## config.mk

```make
export PLATFORM = ihp-sg13g2
export DESIGN_NAME = clause_scan_controller
export DESIGN_NICKNAME = d
export VERILOG_FILES = /design/src/rtl/clause_scan_controller.sv
export SDC_FILE = /design/constraint.sdc
export NUM_CORES = 1
export LEC_CHECK = 0
export CAP_MARGIN = 25
export CORE_ASPECT_RATIO = 0.5
export CORE_MARGIN = 30
export CORE_UTILIZATION = 45
export CTS_CLUSTER_DIAMETER = 40
export DETAILED_ROUTE_END_ITERATION = 10
export DONT_BUFFER_PORTS = 1
export PLACE_DENSITY_LB_ADDON = 0.25
export RECOVER_POWER = 100
export SETUP_SLACK_MARGIN = 0.2
export SYNTH_ARGS = -nofsm -noshare
export SYNTH_HDL_FRONTEND = slang
export SYNTH_SLANG_ARGS = --single-unit
```

## constraint.sdc

```tcl
create_clock -name clock -period 2.2 [get_ports clock]
set_input_delay 0.44 -clock clock [delete_from_list [all_inputs] [get_ports clock]]
set_output_delay 0.44 -clock clock [all_outputs]
set_load 0.005 [all_outputs]
```

## src/rtl/clause_scan_controller.sv

```systemverilog
// ---------------------------------------------------------------------------
// clause_scan_controller
//   Runs one unit-propagation pass over clause memory: fetches clauses
//   0..num_clauses-1 one at a time, samples the clause evaluator one cycle
//   after each read, and queues implications from unit clauses in a small
//   FIFO for the assignment stage. A conflicting clause ends the pass early.
//
// Ports
//   clock, reset_n     rising-edge clock, synchronous active-low reset
//   start, num_clauses begin a pass over num_clauses clauses (IDLE/DONE only)
//   abort              cancel the pass and flush queued implications
//   clause_rd_en/addr  clause RAM read strobe and address
//   eval_*             evaluator result for the clause read last cycle
//   impl_valid/var/value, impl_ready   implication FIFO head, pop handshake
//   busy, done         pass in progress, one-cycle end-of-pass pulse
//   conflict, conflict_idx   sticky conflict flag and offending clause index
//   unit_count         implications pushed during this pass (saturating)
// ---------------------------------------------------------------------------
module clause_scan_controller #(
    parameter int NUM_CLAUSE     = 256,
    parameter int CLAUSE_INDEX   = $clog2(NUM_CLAUSE),
    parameter int NUM_VARIABLE   = 128,
    parameter int VARIABLE_INDEX = $clog2(NUM_VARIABLE),
    parameter int FIFO_DEPTH     = 8
) (
    input  logic                      clock,
    input  logic                      reset_n,
    input  logic                      start,
    input  logic [CLAUSE_INDEX:0]     num_clauses,
    input  logic                      abort,
    output logic                      clause_rd_en,
    output logic [CLAUSE_INDEX-1:0]   clause_rd_addr,
    input  logic                      eval_unit,
    input  logic [VARIABLE_INDEX-1:0] eval_var,
    input  logic                      eval_value,
    input  logic                      eval_conflict,
    output logic                      impl_valid,
    output logic [VARIABLE_INDEX-1:0] impl_var,
    output logic                      impl_value,
    input  logic                      impl_ready,
    output logic                      busy,
    output logic                      done,
    output logic                      conflict,
    output logic [CLAUSE_INDEX-1:0]   conflict_idx,
    output logic [CLAUSE_INDEX:0]     unit_count
);

    localparam int PTR_W = $clog2(FIFO_DEPTH);
    localparam int CNT_W = PTR_W + 1;
    localparam logic [CNT_W-1:0]        FIFO_FULL = CNT_W'(FIFO_DEPTH);
    localparam logic [CLAUSE_INDEX:0]   UNIT_MAX  = '1;

    typedef enum logic [2:0] {IDLE, FETCH, EVAL, STALL, DONE} state_t;

    state_t state, state_next;

    logic [CLAUSE_INDEX:0]     num_q;
    logic [CLAUSE_INDEX-1:0]   idx;
    logic [VARIABLE_INDEX-1:0] pend_var;
    logic                      pend_value;

    // Each entry is {variable, value}.
    logic [VARIABLE_INDEX:0]   fifo_mem [FIFO_DEPTH];
    logic [PTR_W-1:0]          wr_ptr, rd_ptr;
    logic [CNT_W-1:0]          fifo_count;

    logic                      pop, space, last;
    logic                      start_pass, push_en, load_pending, advance;
    logic                      set_conflict, enter_done;
    logic [VARIABLE_INDEX-1:0] push_var;
    logic                      push_value;

    assign impl_valid = (fifo_count != '0);
    assign impl_var   = fifo_mem[rd_ptr][VARIABLE_INDEX:1];
    assign impl_value = fifo_mem[rd_ptr][0];

    // A pop in the same cycle frees a slot, so a full FIFO can still accept.
    assign pop   = impl_valid & impl_ready;
    assign space = (fifo_count != FIFO_FULL) | pop;
    assign last  = ({1'b0, idx} == num_q - (CLAUSE_INDEX+1)'(1));

    always_ff @(posedge clock) begin
        if (!reset_n) state <= IDLE;
        else          state <= state_next;
    end

    always_comb begin
        // NOTE: every signal gets a default before the case so no path
        // leaves one unassigned and no latch is inferred.
        state_next     = state;
        clause_rd_en   = 1'b0;
        clause_rd_addr = '0;
        busy           = 1'b0;
        start_pass     = 1'b0;
        push_en        = 1'b0;
        push_var       = eval_var;
        push_value     = eval_value;
        load_pending   = 1'b0;
        advance        = 1'b0;
        set_conflict   = 1'b0;

        case (state)
            IDLE, DONE: begin
                if (start) begin
                    start_pass = 1'b1;
                    state_next = (num_clauses == '0) ? DONE : FETCH;
                end
            end
            FETCH: begin
                busy           = 1'b1;
                clause_rd_en   = 1'b1;
                clause_rd_addr = idx;
                state_next     = EVAL;
            end
            EVAL: begin
                busy = 1'b1;
                if (eval_conflict) begin
                    set_conflict = 1'b1;
                    state_next   = DONE;
                end else if (eval_unit && !space) begin
                    load_pending = 1'b1;
                    state_next   = STALL;
                end else begin
                    push_en = eval_unit;
                    if (last) begin
                        state_next = DONE;
                    end else begin
                        advance    = 1'b1;
                        state_next = FETCH;
                    end
                end
            end
            STALL: begin
                busy       = 1'b1;
                push_var   = pend_var;
                push_value = pend_value;
                if (space) begin
                    push_en = 1'b1;
                    if (last) begin
                        state_next = DONE;
                    end else begin
                        advance    = 1'b1;
                        state_next = FETCH;
                    end
                end
            end
            default: state_next = IDLE;
        endcase

        // Abort wins over everything but reset: no push, no done, no restart.
        if (abort) begin
            state_next   = IDLE;
            start_pass   = 1'b0;
            push_en      = 1'b0;
            load_pending = 1'b0;
            advance      = 1'b0;
            set_conflict = 1'b0;
        end

        // Restarting from DONE with zero clauses re-enters DONE and must pulse.
        enter_done = (state_next == DONE) && ((state != DONE) || start_pass);
    end

    always_ff @(posedge clock) begin
        if (!reset_n) begin
            // NOTE: the FIFO storage is reset because impl_var/impl_value
            // read straight from it and must come out of reset as zero.
            for (int i = 0; i < FIFO_DEPTH; i++) fifo_mem[i] <= '0;
            wr_ptr       <= '0;
            rd_ptr       <= '0;
            fifo_count   <= '0;
            num_q        <= '0;
            idx          <= '0;
            pend_var     <= '0;
            pend_value   <= 1'b0;
            done         <= 1'b0;
            conflict     <= 1'b0;
            conflict_idx <= '0;
            unit_count   <= '0;
        end else begin
            // NOTE: non-blocking assignments here so every register sees the
            // pre-edge value of every other, independent of statement order.
            done <= enter_done;

            if (start_pass) begin
                num_q      <= num_clauses;
                idx        <= '0;
                conflict   <= 1'b0;
                unit_count <= '0;
            end
            if (advance) idx <= idx + CLAUSE_INDEX'(1);
            if (set_conflict) begin
                conflict     <= 1'b1;
                conflict_idx <= idx;
            end
            if (load_pending) begin
                pend_var   <= eval_var;
                pend_value <= eval_value;
            end
            if (push_en && (unit_count != UNIT_MAX)) unit_count <= unit_count + (CLAUSE_INDEX+1)'(1);

            if (abort) begin
                wr_ptr     <= '0;
                rd_ptr     <= '0;
                fifo_count <= '0;
            end else begin
                if (push_en) begin
                    fifo_mem[wr_ptr] <= {push_var, push_value};
                    wr_ptr           <= wr_ptr + PTR_W'(1);
                end
                if (pop) rd_ptr <= rd_ptr + PTR_W'(1);
                case ({push_en, pop})
                    2'b10:   fifo_count <= fifo_count + CNT_W'(1);
                    2'b01:   fifo_count <= fifo_count - CNT_W'(1);
                    default: fifo_count <= fifo_count;
                endcase
            end
        end
    end

endmodule

```

==> results of run 1 <==
## synth_stat cells (4+ instances only)
master / number / area, um2
a221oi_1: 4 / 58.1
a21oi_1: 36 / 327
xnor2_1: 12 / 174
o21ai_1: 81 / 735
nor3_1: 9 / 81.6
buf_4: 9 / 131
mux4_1: 16 / 610
buf_1: 34 / 247
nand2b_1: 15 / 136
xor2_1: 7 / 102
nand4_1: 5 / 54.4
nor2_1: 62 / 450
and2_1: 41 / 372
a22oi_1: 4 / 43.4
dfrbpq_1: 124 / 6070
or2_1: 4 / 36.3
nand3_1: 70 / 635
nor2b_1: 5 / 45.4
inv_1: 18 / 98.0
buf_2: 9 / 81.6
nand2_1: 27 / 196
mux2_1: 21 / 381
or3_1: 4 / 50.8
nor3_2: 10 / 163
## routing by layer
layer	track usage [%]	wire (um)	share of wire, %
Metal3	8.73	8660	41
Metal2	14.4	12000	57
Metal4	0	329	1.6
Metal5	0	11	0.052
## kinds of logic (layout without fill, tap and decap cells)
family / Yosys count / count (layout) / share of synthesized area (%)
AND/OR/NAND/NOR: 269 / 269 / 20.9
buffers and inverters: 73 / 109 / 5.41
AO/OA/AOI/OAI: 128 / 128 / 10.4
multiplexers: 37 / 37 / 8.53
other: 1 / 124 / 0.0625
flip-flops: 124 / 124 / 52.3
XOR/XNOR: 19 / 19 / 2.38
## state kept, by name, indices dropped and copies added (netlist names), named ones only
register	count
idx	8
fifo_count	4
fifo_mem	64
pend_value	1
unit_count	9
conflict_idx	8
pend_var	7
state	3
wr_ptr	3
conflict	1
num_q	9
rd_ptr	3
done	1
## power groups by stage
stage / Sequential [mW] / Clock (mW) / Combinational (mW)
detailed placement: 3.10 / 0 / 0.108
floorplan: 3.10 / 0 / 0.104
CTS: 3.08 / 3.05 / 0.109
global placement: 3.10 / 0 / 0.107
global route: 3.08 / 3.17 / 0.126
finish: 3.08 / 3.01 / 0.111
## through the flow
stage | power, mW | hold WS (ns) | setup WS [ns] | std cells
after floorplan | 3.20 | 0.266 | 0.706 | 774
after global placement | 3.21 | 0.276 | 0.411 | 757
after detailed placement | 3.21 | 0.282 | 0.374 | 757
after CTS | 6.23 | 0.155 | 0.289 | 810
after global routing | 6.37 | 0.149 | 0.139 | 810
final | 6.20 | 0.183 | 0.312 | 810
## critical path: stages, from the launching register on
cell,delay (ns)
dfrbpq_1,0.22
nor2b_1,0.24
o21ai_1,0.13
nor3_1,0.30
buf_1,0.18
nand3_1,0.32
buf_1,0.22
nand3_1,0.08
o21ai_1,0.06
## worst min path at each step
| stage | endpoint | slack [ns] | from |
|---|---|---|---|
| after floorplan | fifo_mem[4][0]$_SDFFCE_PN0P_ | 0.27 | fifo_mem[4][0]$_SDFFCE_PN0P_ |
| final | pend_var[4]$_SDFFE_PN0P_ | 0.18 | eval_var[4] |
| after CTS | pend_var[4]$_SDFFE_PN0P_ | 0.16 | eval_var[4] |
| after global placement | fifo_mem[0][5]$_SDFFCE_PN0P_ | 0.28 | fifo_mem[0][5]$_SDFFCE_PN0P_ |
| after detailed placement | fifo_mem[6][4]$_SDFFCE_PN0P_ | 0.28 | fifo_mem[6][4]$_SDFFCE_PN0P_ |
| after global routing | pend_var[3]$_SDFFE_PN0P_ | 0.15 | eval_var[3] |
## layout make-up
class                           count  area [um2]
Timing Repair Buffer               38         276
Tie cell                          124         900
Inverter                           18        98.0
Clock buffer                       49        1500
Clock inverter                      4        21.8
Sequential cell                   124        6070
Multi-Input combinational cell    453        4840
Fill cell                        1332       11100
==> run metrics, run 1 <==
synthesis-stage register bit count 124; status finished with violations; FMAX approximately 0.53 GHz; power share of the sequential group 49.6%; Synth warnings 1; total CTS buffers 49; H-tree levels 5; Final min period 1.89 ns; GP Congestion around 0.48; MaxCap Viol Count 0; Design Area, Final 13,700 um2; hpwl dp about 16 mm; Final Hold Viols 0; setup_tns 0 ns; R2R Path End fifo_mem[5][6]$_SDFFCE_PN0P_; Initial Util a little under half; hold buffer count at CTS 0; P_int around 5.3 mW; Die ar. 49,800 um2; 1st-iter DRT viols between 200 and 250; vias between 4,000 and 5,000; Psw around 940 uW; Arr. time, crit path 2.12 ns; Setup Fix Bufs, Post-CTS 0; DRC 0; power share of the clock group 48.6%; final worst path period share a little under nine tenths; relative slew slack about 82%; core area about 25,000 um2; # rows 29; max-fanout violation count 1; final core utilization about 55%; CP max FO 8; fin. max-slew vios 0; crit path kind reg2reg; pwr dens 452 nW/um2; layout cell share with drive strength beyond 1 6.79%; failing checks fanout limit; routed wire length about 21 mm; CTS Sinks 124; Die W ~290 um; sequential-to-total area share from yosys stat 52.3%; via/cell ratio about 6; ANT nets after route 0; Cell Area, Placed about 12,000 um2; vias in the first global route roughly 4,900; worst-case reg-to-reg path depth 8; ys flop type dfrbpq_1; CTS tree done; PortBufs 0; FF-to-FF Start state[1]$_SDFF_PN0_; Hold Path Depth 2; Synth Instances 651; Pre-antenna DRT Iters 4; R2R Setup Slk ~0.31 ns; ANT cells 0; RSZ-0062 raised after global routing no; fin nets between 800 and 900; pin count of the biggest net entering global routing 77; Hold WC Path Type in2reg; Synth Area per Inst roughly 18 um2; most frequent cells in the layout dfrbpq_1 (124), tiehi (124), o21ai_1 (81); Worst setup startpoint state[1]$_SDFF_PN0_; final setup violation count 0; Clock Skew ~0.010 ns; Critical Path End fifo_mem[5][6]$_SDFFCE_PN0P_; P_leak ~780 nW; Sw Ratio around 15%; Crit. End Element flip-flop; io pins 62; wire per inst about 26 um; worst path required time about 2.4 ns; GRT Total Usage between 5 and 6%; Post-CTS Resized 0; CTS max path bufs 3; count of different cell masters after synthesis 36; first-pass GRT wire length around 33 mm; area of the mapped netlist about 12,000 um2; die height 174 um; GRT overflow 0; Tap Cells 0; Setup crit start kind flip-flop; Worst Tran Pin Value about 0.44 ns; Max VDD drop between 0.002 and 0.003 V; CTS Root Cell buf_8; worst skew pair latency 0.37 ns; combinational power share under 10%; Syn-to-layout area delta 18.1%; clock slew at reported path FFs 0.02 ns; initial antenna violation count 0
No activity file was read; power rests on OpenSTA's default activity.
==> run 2, diff against run 1 <==
clock period = 1.55 ns   (was 2.2 ns; I/O delays follow)
==> run metrics, run 2 (synthesis results as in run 1) <==
Hold WC Path Type in2reg; setup_tns 0 ns (unchanged); Metal3 track demand over resource 9.08% (+0.34 points); crit path buf inv count 1 (-1); CTS tree done; layout cell share with drive strength beyond 1 10.7% (+3.9 points); most frequent cells in the layout tiehi (124), dfrbpq_1 (119), buf_1 (91); Initial Util 46.7% (unchanged); CP max stage delay 0.26 ns (-0.06 ns); Max VDD drop 0.00492 V (+81%); io pins 62 (unchanged); vias in the first global route 5,168 (+5.3%); # rows 29 (unchanged); CTS max path bufs 3 (unchanged); RSZ-0062 raised after global routing yes; Sw Ratio 15.5% (+0.28 points); FMAX approximately 0.68 GHz; ANT cells 0 (unchanged); Die W 287 um (unchanged); status finished with violations; failing checks fanout limit; relative slew slack 89.3% (+6.9 points); fin nets 901 (+8.3%); P_int 7.48 mW (+42%); Tap Cells 0 (unchanged); combinational power share 2.0% (+0.2 points); vias 5,042 (+6.1%); Crit. End Element primary output; pin count of the biggest net entering global routing 77 (unchanged); Pre-antenna DRT Iters 4 (unchanged); CP max FO 8 (unchanged); critical path cell sequence buf_4 > mux4_1 > mux2_1; 1st-iter DRT viols 181 (-24%); final worst path period share a little over nine tenths; Slowest-stage cell, CP mux4_1; GRT overflow 0 (unchanged); Clock Skew 0.00818 ns (-0.00177 ns); crit path kind reg2out; Arr. time, crit path 1.16 ns (-0.96 ns); Psw 1.37 mW (+45%); largest register by flop count fifo_mem; GR Metal2 Demand/Resource 14.4% (-0.034 points); pwr dens 612 nW/um2 (+35%); wire per inst 25.1 um (-3.0%); first-pass GRT wire length 34.0 mm (+2.6%); worst skew pair latency 0.37 ns (about the same); hpwl dp 15.9 mm (+0.52%); Metal4 Track Usage GR 0.0508% (+0.051 points); GRT Total Usage 5.76% (+0.099 points); initial antenna violation count 0 (unchanged); MaxCap Viol Count 0 (unchanged); R2R Setup Slk 0.09 ns (-0.22 ns); power share of the clock group 48.7% (about the same); core area 24,800 um2 (unchanged); H-tree levels 5 (unchanged); CP top delay family multiplexers; gr busiest metal Metal2; Die ar. 49,800 um2 (unchanged); most common cell after layout, fill and taps aside tiehi; max FFs per register 64 (unchanged); GP Congestion 0.487 (+0.43%); clock slew at reported path FFs 0.02 ns (about the same); Design Area, Final 14,500 um2 (+5.6%); power share of the sequential group 49.3% (-0.3 points); final setup violation count 0 (unchanged); fin. max-slew vios 0 (unchanged); via/cell ratio 5.73 (-2.3%); Final min period around 1.5 ns; max-fanout violation count 1 (unchanged); total CTS buffers 49 (unchanged); Syn-to-layout area delta 24.7%; PortBufs 0 (unchanged); ANT nets after route 0 (unchanged); CTS Root Cell buf_8; P_leak 731 nW (-5.9%); die height 174 um (unchanged); worst path required time 1.24 ns (-1.19 ns); routed wire length 22.1 mm (+5.3%); CTS Sinks 124 (unchanged); Final Hold Viols 0 (unchanged); Tot Pwr 8.85 mW (+43%); biggest registers after layout fifo_mem (64), num_q (9), unit_count (9); Setup crit start kind flip-flop; DRC 0 (unchanged); Cell Area, Placed 12,400 um2 (+1.5%); Worst Tran Pin Value 0.268 ns (-0.173 ns)
[run 2: changes by cell type in the layout (fill, tap and decap cells not counted), moves of 5 or more]
cell and change:
buf_1 +53, dfrbpq_2 +5, dfrbpq_1 -5, nor3_2 +6, buf_2 +6, nor3_1 -6
buf_8 +7
[run 2: final cells by class]
class / instances / area, um2
clock inverters: 4 / 21.8
multi-input cells: 453 / 4930
tie cells: 124 / 900
clock buffers: 50 / 1510
flip-flops and latches: 124 / 6080
fillers: 1316 / 10400
inverters: 18 / 98.0
repair buffers: 107 / 931
[run 2: power by group through the flow]
stage | combinational, mW | clock (mW) | sequential, mW
2_1_floorplan | 0.155 | 0 | 4.40
3_3_place_gp | 0.157 | 0 | 4.40
3_5_place_dp | 0.159 | 0 | 4.40
4_1_cts | 0.165 | 4.36 | 4.37
5_1_grt | 0.198 | 4.52 | 4.36
6_report | 0.176 | 4.31 | 4.37
[run 2: worst paths after layout]
kind                            cells past startpoint                      endpoint                    startpoint
worst min register to register                      2  fifo_mem[2][5]$_SDFFCE_PN0P_  fifo_mem[2][5]$_SDFFCE_PN0P_
worst min-delay path                                2      pend_var[3]$_SDFFE_PN0P_                   eval_var[3]
worst max register to register                      7           idx[1]$_SDFFE_PN0P_         num_q[3]$_SDFFE_PN0P_
worst max-delay path                                3                   impl_var[5]                     flip-flop
[run 2: metal layers]
layer	part of all wire, %	up-vias	wire [um]
Metal5	0.045	-	10
Metal4	1.8	2	403
Metal3	42	76	9250
Metal2	56	2263	12400
Metal1	-	2701	-
[run 2: per-stage QoR]
step / hold WS (ns) / instances / util [%] / setup WS, ns
floorplan: 0.266 / 774 / - / 0.203
global placement: 0.276 / 776 / 50.1 / 0.0742
detailed placement: 0.281 / 776 / 50.1 / 0.0147
CTS: 0.0223 / 855 / 57.5 / 0.0768
global route: 0.0287 / 880 / 58.3 / 0.0121
finish: 0.0512 / 880 / 58.3 / 0.0848
[run 2: timing repair]
item | CTS | global route
pin swaps | 17 | 40
setup endpoints to repair | 69 | 112
resized for setup | 23 | 59
gates cloned | 0 | 0
setup buffers | 25 | 25
endpoints found under the hold margin | 0 | 0
hold buffers | 0 | 0
[run 2: worst reg2reg max path, delay by kind of cell (launching register included)]
family	cells	stage delay, ns
and+or+nand+nor	5	0.80
DFF	1	0.19
AOI/OAI and AO/OA	2	0.33
